`src/rtl/mir_decoder_if.sv`:
```
// Signal bundle between the control store / memory side and the microinstruction decoder.
// The decoder connects through the slave modport; the control store and memory connect through master.
interface mir_decoder_if #(
    parameter int MIR_W = 30,
    parameter int NLD   = 10
);
    logic [MIR_W-1:0] mir;
    logic             mir_valid;
    logic             mem_ack;
    logic [NLD-1:0]   ld_en;
    logic [3:0]       bus_sel;
    logic [3:0]       alu_op;
    logic             pc_inc;
    logic             mem_req;
    logic             mem_we;
    logic             mem_fetch;
    logic             mbr_ld;
    logic             busy;
    logic             mem_err;
    logic             overrun;

    modport master (
        output mir, mir_valid, mem_ack,
        input  ld_en, bus_sel, alu_op, pc_inc, mem_req, mem_we, mem_fetch,
               mbr_ld, busy, mem_err, overrun
    );

    modport slave (
        input  mir, mir_valid, mem_ack,
        output ld_en, bus_sel, alu_op, pc_inc, mem_req, mem_we, mem_fetch,
               mbr_ld, busy, mem_err, overrun
    );
endinterface

```
`src/rtl/mir_decoder.sv`:
```
// Microinstruction register and decoder: captures control-store words, issues register-load
// strobes, and sequences memory read/write handshakes with a bounded acknowledge wait.
module mir_decoder #(
    parameter int MIR_W = 30,
    parameter int NLD   = 10,
    parameter int TMO   = 15
) (
    input  logic          clk,
    input  logic          rst_n,
    mir_decoder_if.slave  bus
);
    // Only the low fields are kept; the next-address field belongs to the sequencer.
    localparam int CAP_W = NLD + 12;
    localparam int CW    = $clog2(TMO + 1);
    localparam logic [CW-1:0] CNT_LAST = CW'(TMO - 1);

    typedef enum logic [1:0] {
        IDLE,
        EXEC,
        MEM_WAIT,
        DONE
    } state_t;

    state_t           state;
    state_t           state_next;
    logic [CAP_W-1:0] cap;
    logic [CW-1:0]    wait_cnt;
    logic             mem_req_q;
    logic             mem_we_q;
    logic             mem_fetch_q;
    logic             mem_err_q;
    logic             overrun_q;

    logic [2:0]       mem_field;
    logic [NLD-1:0]   cap_ld;
    logic             cap_pc;
    logic             cap_write;

    logic             req_start;
    logic             req_stop;
    logic             err_set;
    logic             cnt_inc;
    logic [NLD-1:0]   ld_en_c;
    logic             pc_inc_c;
    logic             mbr_ld_c;

    assign mem_field = cap[7:5];
    assign cap_pc    = cap[4];
    assign cap_ld    = cap[8 +: NLD];
    assign cap_write = cap[5];

    always_ff @(posedge clk or negedge rst_n) begin
        if (!rst_n) begin
            state <= IDLE;
        end else begin
            state <= state_next;
        end
    end

    always_comb begin
        state_next = state;
        req_start  = 1'b0;
        req_stop   = 1'b0;
        err_set    = 1'b0;
        cnt_inc    = 1'b0;
        ld_en_c    = '0;
        pc_inc_c   = 1'b0;
        mbr_ld_c   = 1'b0;
        case (state)
            IDLE: begin
                if (bus.mir_valid) begin
                    state_next = EXEC;
                end
            end
            EXEC: begin
                if (mem_field == 3'b000) begin
                    ld_en_c    = cap_ld;
                    pc_inc_c   = cap_pc;
                    state_next = IDLE;
                end else if ($onehot(mem_field)) begin
                    req_start  = 1'b1;
                    state_next = MEM_WAIT;
                end else begin
                    err_set    = 1'b1;
                    state_next = IDLE;
                end
            end
            MEM_WAIT: begin
                // An acknowledge on the final wait cycle still completes the access.
                if (bus.mem_ack) begin
                    req_stop   = 1'b1;
                    state_next = DONE;
                end else if (wait_cnt == CNT_LAST) begin
                    req_stop   = 1'b1;
                    err_set    = 1'b1;
                    state_next = IDLE;
                end else begin
                    cnt_inc = 1'b1;
                end
            end
            DONE: begin
                ld_en_c    = cap_ld;
                pc_inc_c   = cap_pc;
                mbr_ld_c   = !cap_write;
                state_next = IDLE;
            end
            default: begin
                state_next = IDLE;
            end
        endcase
    end

    always_ff @(posedge clk or negedge rst_n) begin
        if (!rst_n) begin
            cap         <= '0;
            wait_cnt    <= '0;
            mem_req_q   <= 1'b0;
            mem_we_q    <= 1'b0;
            mem_fetch_q <= 1'b0;
            mem_err_q   <= 1'b0;
            overrun_q   <= 1'b0;
        end else begin
            if (state == IDLE && bus.mir_valid) begin
                cap <= bus.mir[CAP_W-1:0];
            end
            // Words arriving while busy, including the last busy cycle, are dropped.
            if (state != IDLE && bus.mir_valid) begin
                overrun_q <= 1'b1;
            end
            if (err_set) begin
                mem_err_q <= 1'b1;
            end
            if (req_start) begin
                wait_cnt <= '0;
            end else if (cnt_inc) begin
                wait_cnt <= wait_cnt + CW'(1);
            end
            if (req_start) begin
                mem_req_q   <= 1'b1;
                mem_we_q    <= (mem_field == 3'b001);
                mem_fetch_q <= (mem_field == 3'b100);
            end else if (req_stop) begin
                mem_req_q   <= 1'b0;
                mem_we_q    <= 1'b0;
                mem_fetch_q <= 1'b0;
            end
        end
    end

    assign bus.ld_en     = ld_en_c;
    assign bus.pc_inc    = pc_inc_c;
    assign bus.mbr_ld    = mbr_ld_c;
    assign bus.bus_sel   = cap[3:0];
    assign bus.alu_op    = cap[CAP_W-1 -: 4];
    assign bus.mem_req   = mem_req_q;
    assign bus.mem_we    = mem_we_q;
    assign bus.mem_fetch = mem_fetch_q;
    assign bus.busy      = (state != IDLE);
    assign bus.mem_err   = mem_err_q;
    assign bus.overrun   = overrun_q;
endmodule
```
`src/flat_wrapper.sv`:
```
// flat-port wrapper written by rule: the top's interface ports become plain ports
module mir_decoder_flat 
#(
    parameter int MIR_W = 30,
    parameter int NLD   = 10,
    parameter int TMO   = 15
)
  (clk, rst_n, bus_mir, bus_mir_valid, bus_mem_ack, bus_ld_en, bus_bus_sel, bus_alu_op, bus_pc_inc, bus_mem_req, bus_mem_we, bus_mem_fetch, bus_mbr_ld, bus_busy, bus_mem_err, bus_overrun);
  mir_decoder_if #(.MIR_W(MIR_W), .NLD(NLD)) bus_i ();
  input  logic clk;
  input  logic rst_n;
  input wire logic [$bits(bus_i.mir)-1:0] bus_mir;
  input wire logic [$bits(bus_i.mir_valid)-1:0] bus_mir_valid;
  input wire logic [$bits(bus_i.mem_ack)-1:0] bus_mem_ack;
  output wire logic [$bits(bus_i.ld_en)-1:0] bus_ld_en;
  output wire logic [$bits(bus_i.bus_sel)-1:0] bus_bus_sel;
  output wire logic [$bits(bus_i.alu_op)-1:0] bus_alu_op;
  output wire logic [$bits(bus_i.pc_inc)-1:0] bus_pc_inc;
  output wire logic [$bits(bus_i.mem_req)-1:0] bus_mem_req;
  output wire logic [$bits(bus_i.mem_we)-1:0] bus_mem_we;
  output wire logic [$bits(bus_i.mem_fetch)-1:0] bus_mem_fetch;
  output wire logic [$bits(bus_i.mbr_ld)-1:0] bus_mbr_ld;
  output wire logic [$bits(bus_i.busy)-1:0] bus_busy;
  output wire logic [$bits(bus_i.mem_err)-1:0] bus_mem_err;
  output wire logic [$bits(bus_i.overrun)-1:0] bus_overrun;
  assign bus_i.mir = bus_mir;
  assign bus_i.mir_valid = bus_mir_valid;
  assign bus_i.mem_ack = bus_mem_ack;
  assign bus_ld_en = bus_i.ld_en;
  assign bus_bus_sel = bus_i.bus_sel;
  assign bus_alu_op = bus_i.alu_op;
  assign bus_pc_inc = bus_i.pc_inc;
  assign bus_mem_req = bus_i.mem_req;
  assign bus_mem_we = bus_i.mem_we;
  assign bus_mem_fetch = bus_i.mem_fetch;
  assign bus_mbr_ld = bus_i.mbr_ld;
  assign bus_busy = bus_i.busy;
  assign bus_mem_err = bus_i.mem_err;
  assign bus_overrun = bus_i.overrun;
  mir_decoder #(.MIR_W(MIR_W), .NLD(NLD), .TMO(TMO)) u_core (.clk(clk), .rst_n(rst_n), .bus(bus_i));
endmodule
```
`config.mk`:
```
export PLATFORM = ihp-sg13g2
export DESIGN_NAME = mir_decoder_flat
export DESIGN_NICKNAME = d
export VERILOG_FILES = /design/src/rtl/mir_decoder_if.sv /design/src/rtl/mir_decoder.sv /design/src/flat_wrapper.sv
export SDC_FILE = /design/constraint.sdc
export NUM_CORES = 1
export LEC_CHECK = 0
export BUFFER_PORTS_ARGS = -buffer_cell sg13g2_buf_2
export CELL_PAD_IN_SITES_DETAIL_PLACEMENT = 1
export CELL_PAD_IN_SITES_GLOBAL_PLACEMENT = 1
export CORE_ASPECT_RATIO = 0.8
export CORE_UTILIZATION = 40
export DETAILED_ROUTE_END_ITERATION = 10
export PLACE_DENSITY_LB_ADDON = 0.1
export SYNTH_ARGS = -nofsm -noshare
export SYNTH_HDL_FRONTEND = slang
export SYNTH_SLANG_ARGS = --single-unit
```
`constraint.sdc`:
```
create_clock -name clk -period 0.95 [get_ports clk]
set_input_delay 0.095 -clock clk [delete_from_list [all_inputs] [get_ports clk]]
set_output_delay 0.095 -clock clk [all_outputs]
set_load 0.1 [all_outputs]
```
==> metrics.sh, run 1 <==
MAX_CLOCK_FREQ_MHz=914
SYNTH.MUX.AREA_FRACTION_PCT=15.1
POSTLAYOUTCELLAREA_SQ_UM=3950
FIN_SETUP_TNS_NS=-1.42
FLOORPLAN.IO_PINS=60
ROUTE.ANTENNA.REMAINING_NETS=0
FINALSETUPVIOLATIONS=15
CRITICAL_PATH_CLASS='reg2out'
CLOCK-SKEW-FINAL_NS=0.00291
FLOORPLAN_CORE_AREA_SQ_UM=6650
DETAILEDROUTE.FIRSTITERATIONVIOLATIONS=37
CLOCK_LATENCY_NS=0.23
COUNT_OF_PORT_BUFFERS_ADDED_DURING_PLACEMENT=51
PEAKVDDDROP_mV=15.8
UNIQUE_MASTERS_POST_SYNTH=27
TIMING.REG2REG.SETUP_SLACK_NS=-0.02
SYNTH_SIMPLE_GATE_AREA_SHARE_PCT=14.3
TIMING.RR.START='u_core.cap[7]$_DFFE_PN0P_'
CTS-ROOT-TO-SINK-BUFFERS=2
SYNTH_COMB_AREA_LEADER='multiplexers'
PATH_CELLS='nor2_2 -> nand2b_1 -> a21oi_2 -> buf_2 -> and2_2 -> buf_16'
DIE_WIDTH_MICRONS=128
CTS_MADE_BUFFERS=9
LAYOUT.CELLS.MOST_COMMON_LIST='41 x buf_2, 28 x dfrbpq_1, 23 x mux2_1'
AREAGROWTHSYNTHTOFINISH_PCT=42.5
RSZ0062_AT_GRT='true'
SYNTHXORXNORAREAFRAC_PCT=2.10
CLK_SINKS=33
CTS-HOLD-FIX-BUFFERS=0
WORST-PATH-MAX-FANOUT=4
CLKSLEWWORSTSETUPHOLDPATHS_NS=0.04
P_PER_AREA_nW_PER_UM2=1750
POST-LAYOUT-TOTAL-POWER_mW=6.92
YS_SEQ_AREA_SHARE_PCT=58.3
TAPCELLCOUNT=0
DIE_HEIGHT_MICRONS=109
SWITCHINGPOWER_mW=2.53
WORSTHOLDPATHTYPE='in2reg'
WORSTHOLDSTART='bus_mir[8]'
NUMBER_OF_MAX_FANOUT_VIOLATIONS_IN_THE_FINAL_REPORT=0
POWER_SWITCHING_SHARE_PCT=36.6
SYN_NETS=167
FIRST_GLOBAL_VIAS=1323
CPPEAKSTAGEDELAY_NS=0.19
SYN-MEAN-INSTANCE-AREA_SQ_UM=20.8
GRT_START_MAX_NET_PINS=9
WORSTPATHREQUIRED_NS=0.85
DETAILROUTE.VIA_COUNT=1161
SYNTH-COMPOUND-AREA-SHARE_PCT=4.26
YOSYS_WARNINGS=1
TIMING_HOLD_VIOLATIONS_FINAL=0
CP.ARRIVAL_NS=1.00
POST-DP-HPWL_MM=4.55
MIN_PERIOD_OVER_PERIOD_PCT=115
WORST_SLACK_NS=-0.144
MULTIINPUTGATEAREA_SQ_UM=1050
DP_WORST_SETUP_SLACK_NS=-0.00572
POSTLAYOUTCOREUTIL_PCT=59.3
NUM-NETS-FINAL=236
FIRSTDRTPASSITERS=3
WIRE_LENGTH_OF_THE_FIRST_GLOBAL_ROUTING_PASS_MM=9.04
PLACEMENT.CELL_AREA_SQ_UM=3650
HOLD_SLACK_NS=0.0557
TIMING.HOLD.WORST_ENDPOINT='u_core.cap[8]$_DFFE_PN0P_'
WORST_SETUP_PATH_END_KIND='output port'
GLOBALPLACE.CONGESTION=0.513
SYNTH-SEQ-CELLS=33
FINAL_COMMON_CELL='buf_2'
ANTENNA_FOUND_INITIAL=0
NETLIST_INSTANCES=133
DRT_WL_TOTAL_MM=5.87
POST_SYNTH_MAIN_AREA_CONTRIBUTORS='dfrbpq_1 58%, mux2_1 15%, and2_1 3.6%'
DRIVE_ABOVE_1_SHARE_PCT=46.4
DIE-AREA_SQ_UM=14000
CRITPATHLAUNCHTYPE='flop'
NUM-FILL-CELLS=408
DRC=0
POST-SYNTH-TOP-AREA-FRACTION_PCT=58.3
HOLDPATHSTAGES=2
P_COMB_SHARE_PCT=46.2
VIOLATED_CHECKS='negative setup slack'
STATUS='finished with violations'
CAP_VIOL_MAX_COUNT=0
MAX_SLEW_MARGIN_PCT=90.5
YS.FLOP_TYPE='dfrbpq_1'
ROUTED_VIA_DENSITY=5.61
AVGROUTEDWIREPERCELL_MICRONS=28.4
REPORT.FINAL.SLEW_VIOL_COUNT=0
GRT_REMAINING_OVERFLOW=0
CRIT_BUF_INV=2
INTERNAL_POWER_mW=4.39
SHARE_SEQ_OF_TOTAL_POWER_PCT=43.4
POWER.CLOCK.FRACTION_PCT=10.4
MIN_PERIOD_NS=1.09
POST-SYNTH-TOP-AREA-CELL='dfrbpq_1'
N_ANTENNA_CELL=0
NETLIST_AREA_SQ_UM=2770
CRITICAL_PATH_CELL_COUNT=6
WORST_SLEW_PIN_SLEW_NS=0.238
FLOORPLAN.INITIALDENSITY_PCT=41.6
CTS-ROOT-BUF='buf_4'
REG2REG_PATH_DEPTH=6
WORST_PATH_DOMINANT_CELL_FAMILY='simple AND/OR/NAND/NOR gates'
PLACED_CELLS=189
LAYOUT.AREA.SEQ_SQ_UM=1630
GLOBALROUTETOTALUTIL_PCT=6.12
FINISH.CELL_COUNT_WITHOUT_FILLERS=207
END_OF_THE_WORST_REGISTER_TO_REGISTER_PATH='u_core.bus.mem_req$_DFFE_PN0P_'
ROWS=19
CRIT_PATH_TOP_DELAY_CELL='dfrbpq_2'
CTS_MAX_LEVEL=3
TRITONCTS_CLOCK_TREE='done'
TOTAL_LEAKAGE_POWER_nW=189
flip-flops by register name, summed over array words and instances (netlist names):
name                  flops
u_core.wait_cnt           4
u_core.bus.mem_req        1
u_core.state              2
u_core.bus.mem_err        1
u_core.bus.overrun        1
u_core.cap               22
u_core.bus.mem_fetch      1
u_core.bus.mem_we         1
cell usage after synthesis, types with 2 or more instances:
cell type  number
dfrbpq_1       33
nand3_1         3
and2_1         11
o21ai_1         3
a21oi_1         4
buf_1           8
a221oi_1        2
inv_1           4
nor4_1          2
nor2_1          6
nand2b_1        6
buf_8           2
xor2_1          2
a21o_1          2
nand4_1         2
xnor2_1         2
nand2_1         6
inv_2           2
nor3_1          3
mux2_1         23
logic make-up after synthesis:
group | Yosys count
buffers and inverters | 18
flip-flops | 33
multiplexers | 23
AO/OA/AOI/OAI | 11
XOR/XNOR | 4
AND/OR/NAND/NOR | 44
layout make-up:
cell class / instances / area share (%)
multi-input combinational: 82 / 26.5
clock buffer: 9 / 3.31
inverter: 6 / 0.919
clock inverter: 7 / 0.965
timing repair buffer: 70 / 27.2
sequential: 33 / 41.2
worst max-delay path by stage:
stage | to | startpoint
finish | bus_ld_en[1] | u_core.cap[7]$_DFFE_PN0P_
global route | bus_ld_en[1] | u_core.cap[7]$_DFFE_PN0P_
CTS | bus_ld_en[1] | u_core.cap[7]$_DFFE_PN0P_
detailed placement | u_core.cap[4]$_DFFE_PN0P_ | u_core.state[1]$_DFFE_PN0P_
global placement | bus_pc_inc | u_core.cap[6]$_DFFE_PN0P_
floorplan | bus_ld_en[0] | u_core.cap[7]$_DFFE_PN0P_
power by group through the flow:
stage / sequential, mW / clock (mW) / combinational, mW
6_report: 3.00 / 0.721 / 3.20
5_1_grt: 3.07 / 0.803 / 3.36
4_1_cts: 3.01 / 0.737 / 3.19
3_5_place_dp: 3.00 / 0 / 3.04
3_3_place_gp: 2.97 / 0 / 3.00
2_1_floorplan: 3.14 / 0 / 1.99
timing repair:
item,in CTS,in global routing
pin swaps,9,3
gates resized for setup,24,10
setup buffers,3,1
setup endpoints to repair,25,39
gates cloned,0,0
metal layers:
metal | vias up | global-route usage (%) | wire length, microns
Metal2 | 542 | 15.5 | 3290
Metal1 | 613 | - | -
Metal4 | 0 | 0 | 25
Metal3 | 6 | 9.57 | 2560
Metal5 | - | 0 | 0
worst reg2reg max path, stage delays in order, from the launching register on:
cell and delay (ns):
dfrbpq_2 0.19, buf_1 0.08, buf_8 0.08, xor2_1 0.09
mux2_1 0.14, and2_2 0.15, a21o_1 0.12
No activity file was read; power rests on OpenSTA's default activity.
==> run 2, diff against run 1 <==
- REMOVE_ABC_BUFFERS: not set -> 1
==> run 2 against run 1 <==
Compared with the run above: the run still ends with negative setup slack unresolved; sequential cell count unchanged; clock power about the same; critical path depth unchanged; power is 0.37% higher; sequential share of layout area is 0.37 points lower; worst hold slack gained 0.0082 ns; design area up 0.69%; non-clock buffer count is 5 higher; maximum frequency down 1.9%; first-iteration DRC count grew 30%; largest power group unchanged; highest routed layer unchanged.
==> metrics.sh, run 2 (synthesized netlist as in run 1, its figures left out) <==
STARTPOINT='u_core.cap[6]$_DFFE_PN0P_'
WORST_SLEW_PIN_SLEW_NS=0.232  # -0.00563 ns
DETAILEDROUTE.FIRSTITERATIONVIOLATIONS=48  # +30%
POWER.CLOCK.FRACTION_PCT=10.4  # about the same
CTS_MAX_LEVEL=3  # unchanged
GLOBALROUTETOTALUTIL_PCT=6.19  # +0.066 points
WORST_SLACK_NS=-0.165  # -0.0214 ns
WIRE_LENGTH_OF_THE_FIRST_GLOBAL_ROUTING_PASS_MM=9.19  # +1.7%
TIMING.REG2REG.SETUP_SLACK_NS=-0.02  # about the same
CRITPATHLAUNCHTYPE='flop'
CLKSLEWWORSTSETUPHOLDPATHS_NS=0.04  # about the same
POSTLAYOUTCELLAREA_SQ_UM=3980  # +0.69%
GR-USAGE-METAL3_PCT=9.47  # -0.10 points
POWER_SWITCHING_SHARE_PCT=36.5  # -0.048 points
FLOORPLAN_CORE_AREA_SQ_UM=6650  # unchanged
MULTIINPUTGATEAREA_SQ_UM=1020  # -2.1%
LAYOUT.CELLS.MOST_COMMON_LIST='45 x buf_2, 30 x dfrbpq_1, 23 x mux2_1, 13 x buf_1'
WORST_PATH_DOMINANT_CELL_FAMILY='simple AND/OR/NAND/NOR gates'
DIE-AREA_SQ_UM=14000  # unchanged
PATH_CELLS='nor2_2 -> nand2b_1 -> a21oi_2 -> buf_8 -> and2_2 -> buf_16'
CTS-ROOT-TO-SINK-BUFFERS=2  # unchanged
CRITICAL_PATH_CELL_COUNT=6  # unchanged
DRT_WL_TOTAL_MM=5.91  # +0.60%
AREAGROWTHSYNTHTOFINISH_PCT=43.5
WORSTHOLDPATHTYPE='in2reg'
ROUTE.ANTENNA.REMAINING_NETS=0  # unchanged
PLACED_CELLS=193  # +2.1%
TOTAL_LEAKAGE_POWER_nW=187  # -1.2%
FINAL_COMMON_CELL='buf_2'
AVGROUTEDWIREPERCELL_MICRONS=27.9  # -1.8%
CRITICAL_PATH_CLASS='reg2out'
FLOORPLAN.IO_PINS=60  # unchanged
FIRST_GLOBAL_VIAS=1350  # +2.0%
DETAILROUTE.VIA_COUNT=1197  # +3.1%
VIOLATED_CHECKS='negative setup slack'
TIMING_HOLD_VIOLATIONS_FINAL=0  # unchanged
STATUS='finished with violations'
INTERNAL_POWER_mW=4.41  # +0.45%
DIE_WIDTH_MICRONS=128  # unchanged
NUM-NETS-FINAL=241  # +2.1%
FIN_SETUP_TNS_NS=-1.76  # -0.335 ns
RSZ0062_AT_GRT='true'
LARGEST_REG_FLOPS=22  # unchanged
P_PER_AREA_nW_PER_UM2=1750  # -0.31%
PLACEMENT.CELL_AREA_SQ_UM=3680  # +0.84%
MAX_SLEW_MARGIN_PCT=90.7  # +0.22 points
CLOCK_LATENCY_NS=0.22  # about the same
WORSTPATHREQUIRED_NS=0.85  # about the same
PEAKVDDDROP_mV=13.5  # -14%
TIMING.RR.START='u_core.cap[7]$_DFFE_PN0P_'
CLOCK-SKEW-FINAL_NS=0.00366  # +0.000750 ns
GLOBALPLACE.CONGESTION=0.505  # -1.5%
WORST-PATH-MAX-FANOUT=8  # +4
WORST_SETUP_PATH_END_KIND='output port'
BIGGESTREGSBYFLOPS='u_core.cap: 22 flops, u_core.wait_cnt: 4 flops, u_core.state: 2 flops'
REPORT.FINAL.SLEW_VIOL_COUNT=0  # unchanged
CRIT_BUF_INV=2  # unchanged
CTS-ROOT-BUF='buf_4'
SWITCHINGPOWER_mW=2.53  # +0.24%
DRIVE_ABOVE_1_SHARE_PCT=43.4  # -3.0 points
ROUTED_VIA_DENSITY=5.65  # +0.67%
ROWS=19  # unchanged
POST-DP-HPWL_MM=4.53  # -0.45%
SHARE_SEQ_OF_TOTAL_POWER_PCT=42.5  # -0.9 points
TRITONCTS_CLOCK_TREE='done'
GRT_REMAINING_OVERFLOW=0  # unchanged
MIN_PERIOD_NS=1.12  # +0.0214 ns
MAX_CLOCK_FREQ_MHz=897  # -1.9%
N_ANTENNA_CELL=0  # unchanged
NUMBER_OF_MAX_FANOUT_VIOLATIONS_IN_THE_FINAL_REPORT=0  # unchanged
CAP_VIOL_MAX_COUNT=0  # unchanged
GLOBALROUTE.BUSIESTLAYER='Metal2'
COUNT_OF_PORT_BUFFERS_ADDED_DURING_PLACEMENT=51  # unchanged
MIN_PERIOD_OVER_PERIOD_PCT=117  # +2.2 points
REG2REG_PATH_DEPTH=5  # -1
FIRSTDRTPASSITERS=4  # +1
GRT_START_MAX_NET_PINS=9  # unchanged
END_OF_THE_WORST_REGISTER_TO_REGISTER_PATH='u_core.bus.mem_fetch$_DFFE_PN0P_'
GRTUSAGEMETAL4_PCT=0  # unchanged
DRC=0  # unchanged
GRT_USE_METAL2_PCT=15.9  # +0.43 points
FINISH.CELL_COUNT_WITHOUT_FILLERS=212  # +2.4%
LAYOUT.AREA.SEQ_SQ_UM=1620  # -0.22%
REGISTER_WITH_THE_HIGHEST_FLOP_COUNT='u_core.cap'
CLK_SINKS=33  # unchanged
CP.ARRIVAL_NS=1.02  # +0.02 ns
POST-LAYOUT-TOTAL-POWER_mW=6.94  # +0.37%
CTS_MADE_BUFFERS=9  # unchanged
NUM-FILL-CELLS=402  # -1.5%
FINALSETUPVIOLATIONS=12  # -3
CRIT_PATH_TOP_DELAY_CELL='dfrbpq_2'
ANTENNA_FOUND_INITIAL=0  # unchanged
FLOORPLAN.INITIALDENSITY_PCT=41.6  # unchanged
CRIT_PATH_END='bus_pc_inc'
CPPEAKSTAGEDELAY_NS=0.20  # about the same
P_COMB_SHARE_PCT=47.1  # +0.9 points
TAPCELLCOUNT=0  # unchanged
DIE_HEIGHT_MICRONS=109  # unchanged
## run 2: cell count changes in the layout (fill, tap and decap cells not counted), moves of 2 or more
cell,delta
dfrbpq_1,+2
nor2_2,-3
nor2_1,+3
dfrbpq_2,-2
buf_2,+4
## run 2: final cells by class
| type | count | area share [%] |
|---|---|---|
| clock inverter | 7 | 0.958 |
| multi-input combinational | 82 | 25.7 |
| timing repair buffer | 75 | 28.3 |
| clock buffer | 9 | 3.29 |
| inverter | 6 | 0.913 |
| sequential | 33 | 40.8 |
## run 2: power by group through the flow
stage | registers (mW) | clock network [mW] | logic [mW]
after global routing | 3.01 | 0.793 | 3.44
after CTS | 2.96 | 0.737 | 3.25
after global placement | 2.93 | 0 | 3.06
final | 2.95 | 0.719 | 3.27
after detailed placement | 2.96 | 0 | 3.10
after floorplan | 3.73 | 0 | 1.27
## run 2: layer usage
metal | routed length [microns] | vias to the layer above | part of all wire, %
Metal1 | - | 624 | -
Metal2 | 3370 | 554 | 57
Metal3 | 2420 | 19 | 41
Metal4 | 123 | 0 | 2.1
Metal5 | 0 | - | 0
## run 2: how the worst min path moves through the flow
stage / cells past startpoint / from / slack, ns / endpoint
after floorplan: 0 / rst_n / 0.19 / u_core.bus.mem_err$_DFFE_PN0P_
after global placement: 1 / u_core.bus.overrun$_DFFE_PN0P_ / 0.27 / u_core.bus.overrun$_DFFE_PN0P_
after detailed placement: 2 / bus_mir[16] / 0.29 / u_core.cap[16]$_DFFE_PN0P_
after CTS: 2 / bus_mir[16] / 0.06 / u_core.cap[16]$_DFFE_PN0P_
after global routing: 2 / bus_mir[16] / 0.04 / u_core.cap[16]$_DFFE_PN0P_
final: 2 / bus_mir[16] / 0.06 / u_core.cap[16]$_DFFE_PN0P_
## run 2: through the flow
stage | setup WS [ns] | hold slack, ns | util (%)
CTS | -0.159 | 0.0551 | 59.3
global route | -0.274 | 0.0426 | 59.7
finish | -0.165 | 0.0639 | 59.7
floorplan | -0.408 | 0.192 | -
global placement | -0.0396 | 0.274 | 55.4
detailed placement | -0.0581 | 0.289 | 55.4
## run 2: repair_timing
item | 4_1_cts | 5_1_grt
pin swaps | 5 | 1
gates resized for setup | 21 | 6
hold buffers | 0 | 0
endpoints found under the setup margin | 13 | 34
setup buffers | 3 | 0
==> run 3, diff against run 2 <==
==> constraint.sdc (replaced) <==
create_clock -name clk -period 0.95 [get_ports clk]
set_input_delay 0.285 -clock clk [delete_from_list [all_inputs] [get_ports clk]]
set_output_delay 0.285 -clock clk [all_outputs]
set_load 0.1 [all_outputs]
==> run 3 against run 2 <==
Compared with the run above: the run still ends with negative setup slack unresolved; wire length up 7.9%; combinational power up 13%; global-route usage up 0.28 points; clock skew up 0.0017 ns; utilization up 5.3 points; clock power about the same; via count up 1.7%; power up 6.6%; clock-buffer cell count unchanged; cell count up 4.2%; die area unchanged; sequential cell count unchanged.
==> metrics.sh, run 3 (synthesized netlist as in run 1, its figures left out) <==
STATUS='finished with violations'
VIOLATED_CHECKS='negative setup slack'
P_COMB_SHARE_PCT=50.0  # +2.9 points
CRIT_PATH_END='bus_ld_en[6]'
GLOBALROUTETOTALUTIL_PCT=6.46  # +0.28 points
COUNT_OF_PORT_BUFFERS_ADDED_DURING_PLACEMENT=51  # unchanged
GRT_REMAINING_OVERFLOW=0  # unchanged
MIN_PERIOD_NS=1.32  # +0.201 ns
FLOORPLAN_CORE_AREA_SQ_UM=6650  # unchanged
RSZ0062_AT_GRT='true'
FLOORPLAN.INITIALDENSITY_PCT=41.6  # unchanged
DIE_HEIGHT_MICRONS=109  # unchanged
REGISTER_WITH_THE_HIGHEST_FLOP_COUNT='u_core.cap'
CAP_VIOL_MAX_COUNT=0  # unchanged
PEAKVDDDROP_mV=9.81  # -28%
NUMBER_OF_MAX_FANOUT_VIOLATIONS_IN_THE_FINAL_REPORT=0  # unchanged
WORST_SLACK_NS=-0.367  # -0.201 ns
POST-DP-HPWL_MM=4.67  # +3.1%
END_OF_THE_WORST_REGISTER_TO_REGISTER_PATH='u_core.cap[0]$_DFFE_PN0P_'
FLOORPLAN.IO_PINS=60  # unchanged
BIGGESTREGSBYFLOPS='u_core.cap: 22 flops, u_core.wait_cnt: 4 flops, u_core.state: 2 flops'
AREAGROWTHSYNTHTOFINISH_PCT=56.1
DP_WORST_SETUP_SLACK_NS=-0.263  # -0.205 ns
FIRST_GLOBAL_VIAS=1377  # +2.0%
NUM-FILL-CELLS=378  # -6.0%
DIE-AREA_SQ_UM=14000  # unchanged
CP.ARRIVAL_NS=1.03  # about the same
AVGROUTEDWIREPERCELL_MICRONS=28.8  # +3.5%
TOTAL_LEAKAGE_POWER_nW=176  # -6.1%
LARGEST_REG_FLOPS=22  # unchanged
ANTENNA_FOUND_INITIAL=0  # unchanged
STARTPOINT='u_core.cap[6]$_DFFE_PN0P_'
TIMING.REG2REG.SETUP_SLACK_NS=0  # +0.02 ns
CTS-ROOT-TO-SINK-BUFFERS=2  # unchanged
SWITCHINGPOWER_mW=2.64  # +4.3%
TAPCELLCOUNT=0  # unchanged
POSTLAYOUTCELLAREA_SQ_UM=4330  # +8.8%
SHARE_SEQ_OF_TOTAL_POWER_PCT=40.2  # -2.3 points
DRC=0  # unchanged
LAYOUT.CELLS.MOST_COMMON_LIST='33 x buf_2, 29 x dfrbpq_1, 23 x mux2_1, 22 x buf_4, 17 x buf_1'
POWER_SWITCHING_SHARE_PCT=35.7  # -0.80 points
GRT_START_MAX_NET_PINS=9  # unchanged
HOLDPATHSTAGES=2  # unchanged
CRITPATHLAUNCHTYPE='flop'
MIN_PERIOD_OVER_PERIOD_PCT=139  # +21 points
WORSTPATHREQUIRED_NS=0.66  # -0.19 ns
POSTLAYOUTCOREUTIL_PCT=65.0  # +5.3 points
WORSTHOLDPATHTYPE='in2reg'
ROUTE.ANTENNA.REMAINING_NETS=0  # unchanged
TRITONCTS_CLOCK_TREE='done'
CLOCK_LATENCY_NS=0.22  # about the same
FIN_SETUP_TNS_NS=-4.24  # -2.48 ns
DRT_WL_TOTAL_MM=6.37  # +7.9%
POWER.CLOCK.FRACTION_PCT=9.7  # -0.7 points
CTS-ROOT-BUF='buf_4'
CLOCK-SKEW-FINAL_NS=0.00535  # +0.00169 ns
REG2REG_PATH_DEPTH=7  # +2
DIE_WIDTH_MICRONS=128  # unchanged
DETAILEDROUTE.FIRSTITERATIONVIOLATIONS=84  # +75%
ROUTED_VIA_DENSITY=5.51  # -2.5%
MAX_CLOCK_FREQ_MHz=760  # -15%
PLACEMENT.CELL_AREA_SQ_UM=3820  # +3.8%
P_PER_AREA_nW_PER_UM2=1710  # -2.0%
CRITICAL_PATH_CLASS='reg2out'
WORST_SLEW_PIN_SLEW_NS=0.215  # -0.0180 ns
WIRE_LENGTH_OF_THE_FIRST_GLOBAL_ROUTING_PASS_MM=9.70  # +5.5%
REPORT.FINAL.SLEW_VIOL_COUNT=0  # unchanged
FINALSETUPVIOLATIONS=15  # +3
CLKSLEWWORSTSETUPHOLDPATHS_NS=0.04  # about the same
TIMING.RR.START='u_core.state[0]$_DFFE_PN0P_'
CTS_MADE_BUFFERS=9  # unchanged
N_ANTENNA_CELL=0  # unchanged
FIRSTDRTPASSITERS=4  # unchanged
WORST_SETUP_PATH_END_KIND='output port'
ROWS=19  # unchanged
TIMING_HOLD_VIOLATIONS_FINAL=0  # unchanged
NUM-NETS-FINAL=250  # +3.7%
GLOBALPLACE.CONGESTION=0.505  # about the same
WORST-PATH-MAX-FANOUT=8  # unchanged
INTERNAL_POWER_mW=4.76  # +8.0%
DRIVE_ABOVE_1_SHARE_PCT=47.1  # +3.7 points
CLK_SINKS=33  # unchanged
FINAL_COMMON_CELL='buf_2'
CTS_MAX_LEVEL=3  # unchanged
DETAILROUTE.VIA_COUNT=1217  # +1.7%
MAX_SLEW_MARGIN_PCT=91.4  # +0.72 points
## run 3: cell types whose count changed in the layout (fill, tap and decap cells not counted), moves of 2 or more
cell    delta
buf_2     -12
buf_1      +4
buf_8      +2
buf_4     +11
buf_16     +4
inv_4      +2
inv_2      -2
## run 3: what timing repair did
item / in CTS / in global routing
gates cloned: 0 / 0
pin swaps: 6 / 5
setup buffers: 5 / 7
hold buffers: 0 / 0
resized for setup: 29 / 23
hold endpoints to repair: 0 / 0
endpoints found under the setup margin: 17 / 53
## run 3: worst min path at each step
stage	startpoint	endpoint	slack, ns
finish	bus_mir[5]	u_core.cap[5]$_DFFE_PN0P_	0.25
detailed placement	u_core.bus.overrun$_DFFE_PN0P_	u_core.bus.overrun$_DFFE_PN0P_	0.28
floorplan	u_core.state[0]$_DFFE_PN0P_	u_core.state[0]$_DFFE_PN0P_	0.27
global placement	u_core.bus.overrun$_DFFE_PN0P_	u_core.bus.overrun$_DFFE_PN0P_	0.27
global route	bus_mir[16]	u_core.cap[16]$_DFFE_PN0P_	0.23
CTS	bus_mir[5]	u_core.cap[5]$_DFFE_PN0P_	0.24
## run 3: layout make-up
class	count	area [sq um]	area share [%]
sequential	33	1620	37.5
clock inverter	7	38.1	0.881
inverter	6	43.5	1.01
multi-input combinational	82	1060	24.4
timing repair buffer	84	1430	33.1
clock buffer	9	131	3.02
## run 3: power groups by stage
| stage | clock network (mW) | logic, mW | registers, mW |
|---|---|---|---|
| 2_1_floorplan | 0 | 1.27 | 3.73 |
| 3_3_place_gp | 0 | 3.22 | 2.92 |
| 3_5_place_dp | 0 | 3.27 | 2.96 |
| 4_1_cts | 0.743 | 3.47 | 2.97 |
| 5_1_grt | 0.799 | 3.89 | 3.04 |
| 6_report | 0.719 | 3.71 | 2.98 |
## run 3: stage by stage
stage                     power [mW]  hold WS, ns  instances
after detailed placement        6.23        0.280        195
final                           7.40        0.252        221
after global routing            7.73        0.229        221
after floorplan                 5.00        0.273        121
after CTS                       7.18        0.241        215
after global placement          6.14        0.274        195
## run 3: metal layers
metal	global-route usage, %	vias up	wire (microns)
Metal3	9.37	22	2400
Metal5	0	-	0
Metal1	-	645	-
Metal4	0	0	102
Metal2	17.3	550	3870
## run 3: worst max-delay path, cell delays in order (launching register included)
cell      delay (ns)
dfrbpq_2        0.19
nor2_2          0.07
nand2b_1        0.10
a21oi_2         0.12
buf_8           0.11
and2_2          0.13
buf_16          0.10
